$ cat config.mk
export PLATFORM = ihp-sg13g2
export DESIGN_NAME = load_store_unit
export DESIGN_NICKNAME = d
export VERILOG_FILES = /design/src/rtl/lsu_pkg.sv /design/src/rtl/load_store_unit.sv
export SDC_FILE = /design/constraint.sdc
export NUM_CORES = 1
export LEC_CHECK = 0
export BUFFER_PORTS_ARGS = -buffer_cell sg13g2_buf_2
export CORE_MARGIN = 35
export CORE_UTILIZATION = 29
export DETAILED_ROUTE_END_ITERATION = 10
export SETUP_SLACK_MARGIN = 0.15
export SYNTH_ARGS = -nofsm -noshare
export SYNTH_HDL_FRONTEND = slang
export SYNTH_SLANG_ARGS = --single-unit
$ cat constraint.sdc
create_clock -name CLK -period 2.4 [get_ports CLK]
set_input_delay 0.48 -clock CLK [delete_from_list [all_inputs] [get_ports CLK]]
set_output_delay 0.48 -clock CLK [all_outputs]
set_load 0.02 [all_outputs]
$ cat src/rtl/lsu_pkg.sv
// Shared types for the load/store unit.
//   - state encodings for the access-sequencing FSM
//   - default address/data widths and the double-width load/store size
//   - latched request payload struct
package lsu_pkg;

    localparam int unsigned LSU_ADDR_WIDTH = 8;
    localparam int unsigned LSU_DATA_WIDTH = 8;
    localparam int unsigned WIDE_WIDTH     = 2 * LSU_DATA_WIDTH;
    localparam int unsigned STATE_WIDTH    = 3;

    typedef logic [STATE_WIDTH-1:0] lsu_state_t;

    localparam logic [2:0] ST_IDLE    = 3'd0;
    localparam logic [2:0] ST_LO      = 3'd1;
    localparam logic [2:0] ST_HI      = 3'd2;
    localparam logic [2:0] ST_RD_LAST = 3'd3;
    localparam logic [2:0] ST_DONE    = 3'd4;

    typedef struct packed {
        logic                      write;
        logic                      wide;
        logic [LSU_ADDR_WIDTH-1:0] addr;
        logic [WIDE_WIDTH-1:0]     wdata;
    } lsu_req_t;

endpackage

$ cat src/rtl/load_store_unit.sv
// Load/store unit: turns one core byte or byte-pair request into one or two
// data_mem accesses, hides the memory's one-cycle read latency and returns a
// single-cycle completion pulse with the assembled load data.
// Ports:
//   CLK, Reset         clock, synchronous active-high reset
//   req_*              core request channel (valid/ready handshake)
//   resp_valid/rdata   one-cycle completion pulse and load result
//   DataAddress, ReadMem, WriteMem, DataIn, DataOut   data_mem interface
module load_store_unit
    import lsu_pkg::*;
#(
    parameter int unsigned ADDR_WIDTH = LSU_ADDR_WIDTH,
    parameter int unsigned DATA_WIDTH = LSU_DATA_WIDTH
) (
    input  logic                    CLK,
    input  logic                    Reset,
    input  logic                    req_valid,
    output logic                    req_ready,
    input  logic                    req_write,
    input  logic                    req_wide,
    input  logic [ADDR_WIDTH-1:0]   req_addr,
    input  logic [2*DATA_WIDTH-1:0] req_wdata,
    output logic                    resp_valid,
    output logic [2*DATA_WIDTH-1:0] resp_rdata,
    output logic [ADDR_WIDTH-1:0]   DataAddress,
    output logic                    ReadMem,
    output logic                    WriteMem,
    output logic [DATA_WIDTH-1:0]   DataIn,
    input  logic [DATA_WIDTH-1:0]   DataOut
);

    localparam int unsigned RD_WIDTH = 2 * DATA_WIDTH;

    lsu_state_t              state;
    lsu_state_t              state_next;
    lsu_req_t                req_q;
    logic [RD_WIDTH-1:0]     rdata;
    logic [RD_WIDTH-1:0]     rd_final;
    logic [ADDR_WIDTH-1:0]   lat_addr;
    logic [RD_WIDTH-1:0]     lat_wdata;
    logic                    mem_rd;
    logic                    mem_wr;
    logic                    accept;

    assign lat_addr  = ADDR_WIDTH'(req_q.addr);
    assign lat_wdata = RD_WIDTH'(req_q.wdata);

    // Ready only when idle and not being reset; enables are gated by Reset so
    // a reset landing mid-operation can never commit a write.
    assign req_ready = (state == ST_IDLE) && !Reset;
    assign accept    = req_valid && req_ready;
    assign ReadMem   = mem_rd && !Reset;
    assign WriteMem  = mem_wr && !Reset;

    // Last byte read arrives during RD_LAST; merge it with the captured low byte.
    assign rd_final = req_q.wide ? {DataOut, rdata[DATA_WIDTH-1:0]}
                                 : {{DATA_WIDTH{1'b0}}, DataOut};

    // State register
    always_ff @(posedge CLK) begin
        if (Reset) begin
            state <= ST_IDLE;
        end else begin
            state <= state_next;
        end
    end

    // Next-state and memory-interface decode
    always_comb begin
        state_next  = state;
        mem_rd      = 1'b0;
        mem_wr      = 1'b0;
        DataAddress = '0;
        DataIn      = '0;
        case (state)
            ST_IDLE: begin
                if (req_valid) state_next = ST_LO;
            end
            ST_LO: begin
                DataAddress = lat_addr;
                DataIn      = lat_wdata[DATA_WIDTH-1:0];
                mem_wr      = req_q.write;
                mem_rd      = !req_q.write;
                if (req_q.wide)        state_next = ST_HI;
                else if (!req_q.write) state_next = ST_RD_LAST;
                else                   state_next = ST_DONE;
            end
            ST_HI: begin
                // Natural ADDR_WIDTH overflow gives the required wrap to 0.
                DataAddress = lat_addr + ADDR_WIDTH'(1);
                DataIn      = lat_wdata[RD_WIDTH-1:DATA_WIDTH];
                mem_wr      = req_q.write;
                mem_rd      = !req_q.write;
                state_next  = req_q.write ? ST_DONE : ST_RD_LAST;
            end
            ST_RD_LAST: state_next = ST_DONE;
            ST_DONE:    state_next = ST_IDLE;
            default:    state_next = ST_IDLE;
        endcase
    end

    // Request latch, read-data assembly and response registers
    always_ff @(posedge CLK) begin
        if (Reset) begin
            req_q      <= '0;
            rdata      <= '0;
            resp_valid <= 1'b0;
            resp_rdata <= '0;
        end else begin
            resp_valid <= (state_next == ST_DONE);
            if (accept) begin
                req_q <= '{write: req_write,
                           wide:  req_wide,
                           addr:  LSU_ADDR_WIDTH'(req_addr),
                           wdata: WIDE_WIDTH'(req_wdata)};
            end
            if ((state == ST_HI) && !req_q.write) begin
                rdata[DATA_WIDTH-1:0] <= DataOut;
            end
            if (state == ST_RD_LAST) begin
                rdata      <= rd_final;
                resp_rdata <= rd_final;
            end else if (state_next == ST_DONE) begin
                resp_rdata <= '0;
            end
        end
    end

endmodule
$ cat ihp-sg13g2_excerpts/config.mk
# Some lines of ihp-sg13g2/config.mk
# A value set with ?= is a default, which the design's own settings replace.
export DONT_USE_CELLS += \
sg13g2_lgcp_1 \
sg13g2_sighold \
sg13g2_slgcp_1 \
sg13g2_dfrbp_2
export MIN_ROUTING_LAYER    ?= Metal2
export MAX_ROUTING_LAYER    ?= Metal5
$ cat ihp-sg13g2_excerpts/tech.lef
# Some lines of ihp-sg13g2/lef/sg13g2_tech.lef
LAYER Metal1
  TYPE ROUTING ;
  DIRECTION HORIZONTAL ;
  PITCH 0.42 ;
  WIDTH 0.16 ;
END Metal1
LAYER Metal2
  TYPE ROUTING ;
  DIRECTION VERTICAL ;
  PITCH 0.48 ;
  WIDTH 0.20 ;
END Metal2
LAYER Metal3
  TYPE ROUTING ;
  DIRECTION HORIZONTAL ;
  PITCH 0.42 ;
  WIDTH 0.20 ;
END Metal3
LAYER Metal4
  TYPE ROUTING ;
  DIRECTION VERTICAL ;
  PITCH 0.48 ;
  WIDTH 0.20 ;
END Metal4
LAYER Metal5
  TYPE ROUTING ;
  DIRECTION HORIZONTAL ;
  PITCH 0.42 ;
  WIDTH 0.20 ;
END Metal5
# Some lines of ihp-sg13g2/lef/sg13g2_stdcell.lef
SITE CoreSite
  CLASS CORE ;
  SIZE 0.48 BY 3.78 ;
END CoreSite
$ cat ihp-sg13g2_excerpts/setRC.tcl
# Some lines of ihp-sg13g2/setRC.tcl
# Resistance in kohm and capacitance in pF, per um of wire. Final timing uses extracted values instead.
set_layer_rc -layer Metal2 -resistance 2.53519E-03 -capacitance 1.69121E-04
set_layer_rc -layer Metal3 -resistance 1.54329E-03 -capacitance 1.82832E-04
set_layer_rc -layer Metal4 -resistance 6.31424E-04 -capacitance 1.66454E-04
set_layer_rc -layer Metal5 -resistance 6.84051E-04 -capacitance 8.57431E-05
set_wire_rc -signal -resistance 2.07259E-03 -capacitance 1.73072E-04
set_wire_rc -clock -resistance 2.48603E-03 -capacitance 1.44812E-04
$ cat ihp-sg13g2_excerpts/cells.lib
/* Parts of the Liberty data used for synthesis and timing (excerpt, values as in the source).
   Cells: for some kinds of gate, the type with the most instances after synthesis (run 1). Some
   cells of the worst setup path after synthesis (run 1) are included. Delay tables are given for
   some arcs of that path, cut to the rows and columns near its slews and loads. The other tables
   are samples, cut to their first index points. Everything else is left out. */
/* ihp-sg13g2/lib/sg13g2_stdcell_typ_1p20V_25C.lib */
library (sg13g2_stdcell_typ_1p20V_25C) {
  delay_model : table_lookup;
  capacitive_load_unit (1,pf);
  leakage_power_unit : "1pW";
  time_unit : "1ns";
  voltage_unit : "1V";
  input_threshold_pct_fall : 50;
  input_threshold_pct_rise : 50;
  nom_temperature : 25;
  nom_voltage : 1.2;
  output_threshold_pct_fall : 50;
  output_threshold_pct_rise : 50;
  slew_lower_threshold_pct_fall : 20;
  slew_lower_threshold_pct_rise : 20;
  slew_upper_threshold_pct_fall : 80;
  slew_upper_threshold_pct_rise : 80;
  operating_conditions (sg13g2_stdcell_typ_1p20V_25C) {
    process : 1;
    temperature : 25;
    voltage : 1.2;
  }
  power_lut_template (POWER_7x7ds1) {
    variable_1 : input_transition_time;
    variable_2 : total_output_net_capacitance;
  }
  lu_table_template (TIMING_DELAY_7x7ds1) {
    variable_1 : input_net_transition;
    variable_2 : total_output_net_capacitance;
  }
  power_lut_template (passive_POWER_7x1ds1) {
    variable_1 : input_transition_time;
  }
  cell (sg13g2_a21oi_1) {
    area : 9.072;
    cell_leakage_power : 114.477;
    pin (Y) {
      direction : "output";
      function : "!((A1*A2)+B1)";
    }
    pin (A1) {
      direction : "input";
      capacitance : 0.00301392;
    }
    pin (A2) {
      direction : "input";
      capacitance : 0.00304949;
    }
    pin (B1) {
      direction : "input";
      capacitance : 0.00287829;
    }
  }
  cell (sg13g2_dfrbpq_1) {
    area : 48.9888;
    cell_leakage_power : 510.516;
    pin (Q) {
      direction : "output";
      function : "IQ";
      timing () {
        related_pin : "CLK";
        timing_sense : non_unate;
        timing_type : rising_edge;
        cell_fall (TIMING_DELAY_7x7ds1) {
          index_1 ("0.0186, 0.0966");
          index_2 ("0.001, 0.0234, 0.039");
          values ( \
            "0.154285, 0.209118, 0.243731", \
            "0.191894, 0.246853, 0.281603" \
          );
        }
      }
    }
    pin (CLK) {
      direction : "input";
      capacitance : 0.00276968;
      internal_power () {
        rise_power (passive_POWER_7x1ds1) {
          index_1 ("0.0186, 0.0966, 0.174");
          values ( \
            "0.0110468, 0.0106605, 0.0106869" \
          );
        }
      }
    }
    pin (D) {
      direction : "input";
      capacitance : 0.00141962;
    }
    pin (RESET_B) {
      direction : "input";
      capacitance : 0.00508666;
    }
    ff (IQ,IQN) {
      clear : "RESET_B'";
      clocked_on : "CLK";
      next_state : "D";
    }
  }
  cell (sg13g2_inv_1) {
    area : 5.4432;
    cell_leakage_power : 63.0032;
    pin (Y) {
      direction : "output";
      function : "!(A)";
    }
    pin (A) {
      direction : "input";
      capacitance : 0.00286745;
    }
  }
  cell (sg13g2_nand2_1) {
    area : 7.2576;
    cell_leakage_power : 81.2456;
    pin (Y) {
      direction : "output";
      function : "!(A*B)";
      internal_power () {
        related_pin : "B";
        rise_power (POWER_7x7ds1) {
          index_1 ("0.0186, 0.0966, 0.174");
          index_2 ("0.001, 0.0234, 0.039");
          values ( \
            "0.00191815, 0.00206323, 0.00203896", \
            "0.00176814, 0.00192937, 0.00193448", \
            "0.00188254, 0.00186873, 0.00190522" \
          );
        }
      }
    }
    pin (A) {
      direction : "input";
      capacitance : 0.00288593;
    }
    pin (B) {
      direction : "input";
      capacitance : 0.00297812;
    }
  }
  cell (sg13g2_nand2b_1) {
    area : 9.072;
    pin (Y) {
      direction : "output";
      function : "!(!A_N*B)";
      timing () {
        related_pin : "A_N";
        timing_sense : positive_unate;
        timing_type : combinational;
        cell_fall (TIMING_DELAY_7x7ds1) {
          index_1 ("0.0966, 0.174, 0.3294");
          index_2 ("0.001, 0.0234");
          values ( \
            "0.0948581, 0.191487", \
            "0.11484, 0.211766", \
            "0.142651, 0.240671" \
          );
        }
      }
    }
    pin (A_N) {
      direction : "input";
      capacitance : 0.00224218;
    }
    pin (B) {
      direction : "input";
      capacitance : 0.00302537;
    }
  }
  cell (sg13g2_nor2_2) {
    area : 10.8864;
    pin (Y) {
      direction : "output";
      function : "!(A+B)";
      timing () {
        related_pin : "B";
        timing_sense : negative_unate;
        timing_type : combinational;
        cell_rise (TIMING_DELAY_7x7ds1) {
          index_1 ("0.0186, 0.0966, 0.174");
          index_2 ("0.001, 0.0234, 0.039, 0.0648");
          values ( \
            "0.0310609, 0.0993172, 0.144975, 0.219761", \
            "0.0515849, 0.133242, 0.179925, 0.255235", \
            "0.062146, 0.161613, 0.212425, 0.289809" \
          );
        }
      }
    }
    pin (A) {
      direction : "input";
      capacitance : 0.00580332;
    }
    pin (B) {
      direction : "input";
      capacitance : 0.00560432;
    }
  }
  cell (sg13g2_o21ai_1) {
    area : 9.072;
    pin (Y) {
      direction : "output";
      function : "!((A1+A2)*B1)";
      timing () {
        related_pin : "A2";
        timing_sense : negative_unate;
        timing_type : combinational;
        cell_rise (TIMING_DELAY_7x7ds1) {
          index_1 ("0.0186, 0.0966");
          index_2 ("0.001, 0.0234, 0.039");
          values ( \
            "0.0584838, 0.216364, 0.323736", \
            "0.0878974, 0.251992, 0.359716" \
          );
        }
      }
    }
    pin (A1) {
      direction : "input";
      capacitance : 0.00337155;
    }
    pin (A2) {
      direction : "input";
      capacitance : 0.0033406;
    }
    pin (B1) {
      direction : "input";
      capacitance : 0.00320963;
    }
  }
}
# ---- After elaboration in Yosys (flattened, before gate mapping)
# Cells that the tools add are included.
dict set report totals {
  latch_bits 0
  regBits 54
  rom_bits 0
  out_inout_bits 36
  ram_bits 0
  word_cells 37
  input_bits 37
  n_memories 0
}
dict set report op_classes {
  shifts 0
  magnitude_cmp 0
  mul 0
  eq_ne 4
  bitwise 0
  n_div 0
  reduce_logical 11
  addsub 1
  muxes 13
}
# cell count
set op_table {}
lappend op_table {{16-bit two-way mux} 3}
lappend op_table {{8-bit one-hot mux with 2 select lines} 2}
lappend op_table {{8-bit two-way mux} 2}
lappend op_table {{3-bit one-hot mux with 4 select lines} 1}
lappend op_table {{3-bit two-way mux} 3}
lappend op_table {{8-bit by 1-bit adder with 8-bit output, second input constant} 1}
lappend op_table {{3-bit by 2-bit equality test with 1-bit output, second input constant} 2}
lappend op_table {{1-bit logical AND} 5}
lappend op_table {{2-bit nonzero test} 2}
lappend op_table {{3-bit by 1-bit equality test with 1-bit output, second input constant} 1}
lappend op_table {{3-bit equality test, second input constant} 1}
lappend op_table {{3-bit logical NOT} 1}
lappend op_table {{1-bit logical NOT} 2}
lappend op_table {{1-bit two-way mux} 2}
lappend op_table {{2-bit OR reduction} 1}

# ---- Depth between registers and ports, before layout
# Gate-level depths: netlist (run 1).
dict set report depth {
  depth_word 6
  ltp_mapped 7
  mapped_depth_nobuf 4
}

# ---- Least setup slack after synthesis (run 1)
# OpenSTA, ideal clock, no wires.
dict set report synth_path {
  path_type {register to output}
  from {register state[2]}
  to {output port DataAddress[4]}
  path_slack_ns 0.949
  t_arrival_ns 0.971
  path_stages_with_launch 6
  required_ns 1.920
  path_buffers 1
  cell_sequence {dfrbpq_1 nand2b_1 nor2_2 buf_2 nand2_1 o21ai_1}
}
dict set report synth_between {
  elab_chain_len 2
  word_cells_on_any_way 3
  classes_between {eq/ne (2); mux (1)}
}
# item line_no
set synth_rtl {}
lappend synth_rtl {{from (decl)} load_store_unit.sv:34} ;# lsu_state_t state;
lappend synth_rtl {{from (signal assigned)} load_store_unit.sv:64} ;# state <= state_next;
lappend synth_rtl {{3-bit by 2-bit equality test with 1-bit output or 3-bit by 1-bit equality test with 1-bit output (tied branches)} load_store_unit.sv:75} ;# case (state)
lappend synth_rtl {{8-bit one-hot mux with 2 select lines (*)} load_store_unit.sv:75}
lappend synth_rtl {{to (decl)} load_store_unit.sv:25} ;# output logic [ADDR_WIDTH-1:0] DataAddress,
# Mark *: on every way between the ends. The rest lies on a longest branch, timed or not.

# ---- Worst setup path after layout (run 1)
dict set report layout_path {
  from {register state[0]}
  to {output port DataAddress[6]}
}
# The elaborated chain is that of the path after synthesis.

# ---- Use of the excerpt's cells after synthesis (run 1)
# cell_type count total_area_um2
set synth_cells_by_type {}
lappend synth_cells_by_type {nand2_1 54 391.9}
lappend synth_cells_by_type {dfrbpq_1 53 2596.4}
lappend synth_cells_by_type {a21oi_1 26 235.9}
lappend synth_cells_by_type {inv_1 22 119.8}
lappend synth_cells_by_type {o21ai_1 16 145.2}
lappend synth_cells_by_type {nand2b_1 11 99.8}
lappend synth_cells_by_type {nor2_2 1 10.9}
lappend synth_cells_by_type {{other types (23)} 127 1556.4}
lappend synth_cells_by_type {total 310 5156.2}

# ---- Worst setup path after synthesis (run 1), arc by arc
# OpenSTA, ideal clock, no wires.
dict set report synth_launch {
  path_type {register to output}
  launch_clock_arrival_ns 0.0000
}
# cell_type arc edges input_transition_ns fanout load_pF arc_delay_ns
set synth_path_arcs {}
lappend synth_path_arcs {dfrbpq_1 CLK->Q rise->fall 0.0000 7 0.0374 0.2311}
lappend synth_path_arcs {nand2b_1 A_N->Y fall->fall 0.1203 5 0.0155 0.1636}
lappend synth_path_arcs {nor2_2 B->Y fall->rise 0.1059 10 0.0298 0.1560}
lappend synth_path_arcs {buf_2 A->X rise->rise 0.1463 10 0.0314 0.1569}
lappend synth_path_arcs {nand2_1 B->Y rise->fall 0.0769 1 0.0032 0.0633}
lappend synth_path_arcs {o21ai_1 A2->Y fall->rise 0.0368 1 0.0200 0.2005}
dict set report synth_capture {
  t_arrival_ns 0.9715
  required_ns 1.9200
  path_slack_ns 0.9485
}

==> results.py, run 1 <==
metrics = {
    "sta": {
        "maxSlewHeadroom_pct": 76.3,
        "fmax_ghz": 0.543,
        "slew_viol_final": 0,
        "finalHoldViolCount": 0,
        "finalCritPeriodShare_pct": 76.8,
        "rsz0062_at_grt": "false",
        "finalSetupTns_ns": 0,
        "hold_slack_ns": 0.302,
        "period_minus_slack_ns": 1.84,
        "drv_fanout": 0,
        "setup_viol": 0,
        "worst_pin_slew_ns": 0.595,
        "fin_skew_ns": 0.00528,
    },
    "yosys": {
        "synth.largest_area_cell": "dfrbpq_1",
        "syn-mean-instance-area_um2": 16.6,
        "synth_warnings": 1,
        "synth_ff_type": "dfrbpq_1",
        "synth_most_common_cell": "nand2_1",
        "synth.cell_area_um2": 5160,
        "synth_top_area_share_pct": 50.4,
        "synthCells": 310,
        "synth.cells.most_frequent": "nand2_1 (54), dfrbpq_1 (53), a21oi_1 (26)",
        "synth-seq-cells": 53,
        "seq_area_frac_synth_pct": 50.4,
        "yosys-top-cells-area": "dfrbpq_1 (50%), nand2_1 (7.6%), a21oi_2 (5.6%)",
        "netlist-cell-type-count": 30,
    },
    "drt": {
        "wl_mm": 11.3,
        "drc_errors": 0,
        "drtIter0Drc": 68,
        "dr_total_vias": 2275,
        "dr.pass1.iters": 4,
        "antenna_left": 0,
        "routed_via_density": 5.09,
        "post_drt_wl_per_cell_um": 25.3,
    },
    "worst_setup_path": {
        "cp_max_fo": 8,
        "critPathRequiredTime_ns": 1.92,
        "end_kind": "output pin",
        "cp.arrival_ns": 1.36,
        "criticalPathCategory": "reg2out",
        "startpoint_type": "flop",
    },
    "run_status": {
        "outcome": "finished, final reports clean",
    },
    "floorplanning": {
        "rows": 34,
        "fp.coreArea_um2": 17100,
        "io_pins": 73,
        "start_util_pct": 30.2,
        "die_y_um": 203,
        "num_tap_cells": 0,
        "die_w_um": 203,
        "dieArea_um2": 41300,
    },
    "cts": {
        "cts_tree": "done",
        "clk_path_buf_depth": 2,
        "holdBufCountCts": 0,
        "clk_latency_ns": 0.23,
        "post_cts_resized": 0,
        "clkTransAtPathRegs_ns": 0.05,
        "cts_made_buffers": 9,
        "clock_sink_count": 53,
        "root_buffer": "buf_4",
        "cts_setup_buffers": 0,
        "htree_levels": 3,
    },
    "global_route": {
        "track_usage_pct": 3.68,
        "grt_pass1_vias": 2455,
        "grt_start_max_net_pins": 9,
        "antenna_found_initial": 0,
        "grt_pass1_wl_mm": 17.1,
        "grt-ovfl-total": 0,
    },
    "power": {
        "p_seq_share_pct": 61.6,
        "finalPower_mw": 2.24,
        "p_clk_share_pct": 15.1,
        "power.switching_uw": 549,
        "p_leak_nw": 702,
        "comb_power_share_pct": 23.3,
        "internal-power_mw": 1.69,
        "swShare_pct": 24.5,
        "peakVddDrop_mv": 4.88,
        "p_per_area_nw_per_um2": 362,
    },
    "hold_path": {
        "hold_path_class": "reg2reg",
    },
    "job": {
        "cap_violations": 0,
    },
    "cells_and_area": {
        "syn_to_final_growth_pct": 20.0,
        "multi_input_area_um2": 2140,
        "num_antenna_cells": 0,
        "seq_area_um2": 2600,
        "fillers": 1114,
        "layout.nets": 483,
        "drive_above_1_share_pct": 28.0,
    },
    "placed_design": {
        "dp_hpwl_mm": 9.28,
        "portBuffers": 72,
        "place_congestion": 0.528,
    },
}
[final timing paths]
check	endpoint	slack, ns	start	depth (start not counted)
worst max register to register	rdata[4]	1.02	state[0]	5
worst max-delay path	DataAddress[6]	0.56	state[0]	6
worst min register to register	lat_wdata[7]	0.30	lat_wdata[7]	2
worst min-delay path	lat_wdata[7]	0.30	lat_wdata[7]	2
[per-stage QoR]
stage | std cells | area [um^2] | utilization (%) | worst slack (ns)
after detailed placement | 435 | 6040 | 35.4 | 0.622
after floorplan | 362 | 5530 | - | 0.949
final | 447 | 6190 | 36.2 | 0.558
after CTS | 447 | 6190 | 36.2 | 0.523
after global placement | 435 | 6040 | 35.4 | 0.694
after global routing | 447 | 6190 | 36.2 | 0.394
[cells in the final DEF, fill, tap and decap left out, drive strengths merged]
| master | count |
|---|---|
| a21o | 8 |
| a21oi | 46 |
| a22oi | 9 |
| and2 | 1 |
| and4 | 1 |
| buf | 102 |
| dfrbpq | 53 |
| inv | 25 |
| mux2 | 8 |
| nand2 | 75 |
| nand2b | 12 |
| nand3 | 2 |
| nand3b | 3 |
| nand4 | 2 |
| nor2 | 11 |
| nor2b | 8 |
| nor3 | 8 |
| nor4 | 1 |
| o21ai | 16 |
| or2 | 2 |
| tiehi | 53 |
| xnor2 | 1 |
[worst max-delay path, stage by stage (launching register included)]
cell and delay (ns):
dfrbpq_1 0.23, inv_1 0.06, nor3_1 0.30, buf_1 0.23
a21o_1 0.11, a21o_1 0.10, buf_2 0.10
[state kept, by name, summed over array words and instances, names as in the netlist]
signal and count:
resp_rdata 16, lat_addr 8, rdata 8, req_q 2, lat_wdata 16, state 3
[kinds of logic (layout without fill, tap and decap cells)]
group	after synthesis	in the layout	synth area share, %
DFF	53	53	50.4
buffers and inverters	42	127	8.09
other	1	53	0.141
AOI/OAI and AO/OA	79	79	16.9
xor gates and xnor gates	1	1	0.282
and+or+nand+nor	126	126	21.4
muxes	8	8	2.82
[power groups by stage]
stage,clock network [mW],registers [mW],logic (mW)
final,0.338,1.38,0.522
after global routing,0.383,1.39,0.586
after CTS,0.363,1.38,0.533
after detailed placement,0,1.40,0.530
after global placement,0,1.39,0.524
after floorplan,0,1.39,0.440
[routing by layer]
layer	share of wire (%)	wire, um	track usage [%]
Metal2	54	6130	8.95
Metal3	45	5140	6.04
Metal4	0.23	26	0
Metal5	0	0	0
[final cells by class]
type                            instances  share of cell area (%)
Tie cell                               53                    6.22
Inverter                               22                    1.93
Clock inverter                          3                   0.264
Clock buffer                            9                    2.11
Sequential cell                        53                    42.0
Timing Repair Buffer                   93                    13.0
Multi-Input combinational cell        214                    34.5
No activity file was read; power rests on OpenSTA's default activity.
==> run 2: changes to the inputs <==
clock period = 1.59 ns   (was 2.4 ns; I/O delays follow)
==> run 2 against run 1 <==
Critical path depth did not move. Register-to-register slack got worse by 0.69 ns. Routed wire length rose by 8.7%. Clock power rose by 53%. Count of clock-buffer cells in the layout did not move. First-iteration DRC count rose by 72%. Sequential share of layout area fell by 3.0 points. Total power rose by 63%. Sequential power rose by 50%. Global-route usage rose by 0.21 points. Clock skew fell by 0.00098 ns. Critical endpoint unchanged.
==> results.py, run 2 (synthesis gave the netlist of run 1 again) <==
metrics = {
    "run_status": {
        "outcome": "finished, final reports clean",
    },
    "floorplanning": {
        "die_w_um": 203,
        "dieArea_um2": 41300,
        "rows": 34,
        "io_pins": 73,
        "fp.coreArea_um2": 17100,
        "num_tap_cells": 0,
        "die_y_um": 203,
        "start_util_pct": 30.2,
    },
    "global_route": {
        "antenna_found_initial": 0,
        "grt_pass1_wl_mm": 18.0,
        "grt-ovfl-total": 0,
        "grt_pass1_vias": 2534,
        "grt_start_max_net_pins": 9,
        "track_usage_pct": 3.89,
    },
    "cells_and_area": {
        "multi_input_area_um2": 2190,
        "fillers": 1111,
        "layout.cells.most_common_list": "buf_2 (71), nand2_1 (54), tiehi (53)",
        "drive_above_1_share_pct": 33.4,
        "seq_area_um2": 2610,
        "layout.nets": 509,
        "syn_to_final_growth_pct": 30.0,
        "num_antenna_cells": 0,
        "final_common_cell": "buf_2",
    },
    "placed_design": {
        "place_ws_ns": 0.206,
        "dp_hpwl_mm": 9.56,
        "portBuffers": 72,
        "place_congestion": 0.531,
    },
    "job": {
        "cap_violations": 0,
    },
    "worst_setup_path": {
        "rr_worst_depth": 7,
        "reg2reg_to": "lat_wdata[11]",
        "timing.rr.start": "state[2]",
        "startpoint_type": "flop",
        "crit_family": "simple AND/OR/NAND/NOR gates",
        "critical_path_buf_inv_count": 2,
        "endpoint": "DataAddress[6]",
        "path_cells": "and4_2 > nand3_1 > buf_2 > nor3_2 > a21o_1 > buf_8",
        "cp.arrival_ns": 1.12,
        "rrSetupSlack_ns": 0.33,
        "cp_max_fo": 4,
        "critPathRequiredTime_ns": 1.27,
        "startpoint": "lat_addr[1]",
        "end_kind": "output pin",
        "crit_cells": 6,
        "criticalPathCategory": "reg2out",
        "slowest_stage": "and4_2",
        "max_stage_delay_ns": 0.21,
    },
    "cts": {
        "clk_path_buf_depth": 2,
        "clock_sink_count": 53,
        "clkTransAtPathRegs_ns": 0.05,
        "cts_tree": "done",
        "root_buffer": "buf_4",
        "cts_made_buffers": 9,
        "htree_levels": 3,
        "clk_latency_ns": 0.23,
        "holdBufCountCts": 0,
    },
    "power": {
        "p_per_area_nw_per_um2": 545,
        "p_leak_nw": 676,
        "peakVddDrop_mv": 8.39,
    },
    "drt": {
        "post_drt_wl_per_cell_um": 25.9,
        "routed_via_density": 5.14,
        "dr.pass1.iters": 4,
        "wl_mm": 12.3,
        "drtIter0Drc": 117,
        "drc_errors": 0,
        "antenna_left": 0,
        "dr_total_vias": 2430,
    },
    "sta": {
        "rsz0062_at_grt": "true",
        "worst_pin_slew_ns": 0.357,
        "finalSetupTns_ns": 0,
        "period_minus_slack_ns": 1.44,
        "fin_skew_ns": 0.00430,
        "finalHoldViolCount": 0,
        "maxSlewHeadroom_pct": 85.8,
        "setup_viol": 0,
        "slew_viol_final": 0,
        "finalCritPeriodShare_pct": 90.7,
        "fmax_ghz": 0.693,
        "worst_slack_ns": 0.148,
        "drv_fanout": 0,
    },
    "hold_path": {
        "hold_path_class": "in2reg",
    },
}
## run 2: changes by cell type in the layout (fill, tap and decap cells not counted), sizes merged
cell	change
buf	+26
## run 2: worst register-to-register path: stages (launching register included)
cell and delay, ns:
dfrbpq_2 0.20, buf_8 0.08, buf_1 0.11, nor4_2 0.12, and2_1 0.26, buf_2 0.20
nand2_1 0.09, a21oi_1 0.08
## run 2: what timing repair did
item                                    4_1_cts  5_1_grt
endpoints found under the setup margin       18       27
gates resized for setup                      19       22
setup buffers                                18        4
pin swaps                                     6       16
## run 2: cell type report
class                   instances  share of cell area, %
repair buffers                119                   18.7
clock buffers                   9                   1.95
clock inverters                 3                  0.244
inverters                      22                   1.81
flip-flops and latches         53                   38.9
tie cells                      53                   5.74
multi-input cells             214                   32.6
## run 2: how the worst min path moves through the flow
stage	from	end	slack, ns	cells after the start
after global placement	resp_rdata[9]	resp_rdata[9]	0.29	2
after global routing	req_addr[7]	lat_addr[7]	0.21	3
after detailed placement	resp_rdata[14]	resp_rdata[14]	0.29	2
after CTS	req_addr[7]	lat_addr[7]	0.23	3
final	req_addr[3]	lat_addr[3]	0.25	3
after floorplan	lat_wdata[6]	lat_wdata[6]	0.28	2
## run 2: metal layers
layer   up-vias  GRT usage [%]  wire length (um)
Metal3       23           6.33              5570
Metal1     1339              -                 -
Metal4        0              0               189
Metal5        -              0                 0
Metal2     1068           9.54              6520
## run 2: per-stage QoR
stage          instance area, um^2  utilization (%)  std cells  hold WS, ns  power, mW
2_1_floorplan                 5530                -        362        0.278       2.76
3_3_place_gp                  6100             35.7        439        0.286       2.95
3_5_place_dp                  6100             35.7        439        0.290       2.97
4_1_cts                       6460             37.8        469        0.228       3.57
5_1_grt                       6700             39.2        473        0.210       3.83
6_report                      6700             39.2        473        0.245       3.65
## run 2: where the power goes
| part | internal, mW | switching, mW |
|---|---|---|
| sequential | 2.01 | 0.0594 |
| combinational | 0.501 | 0.560 |
| clock | 0.215 | 0.302 |
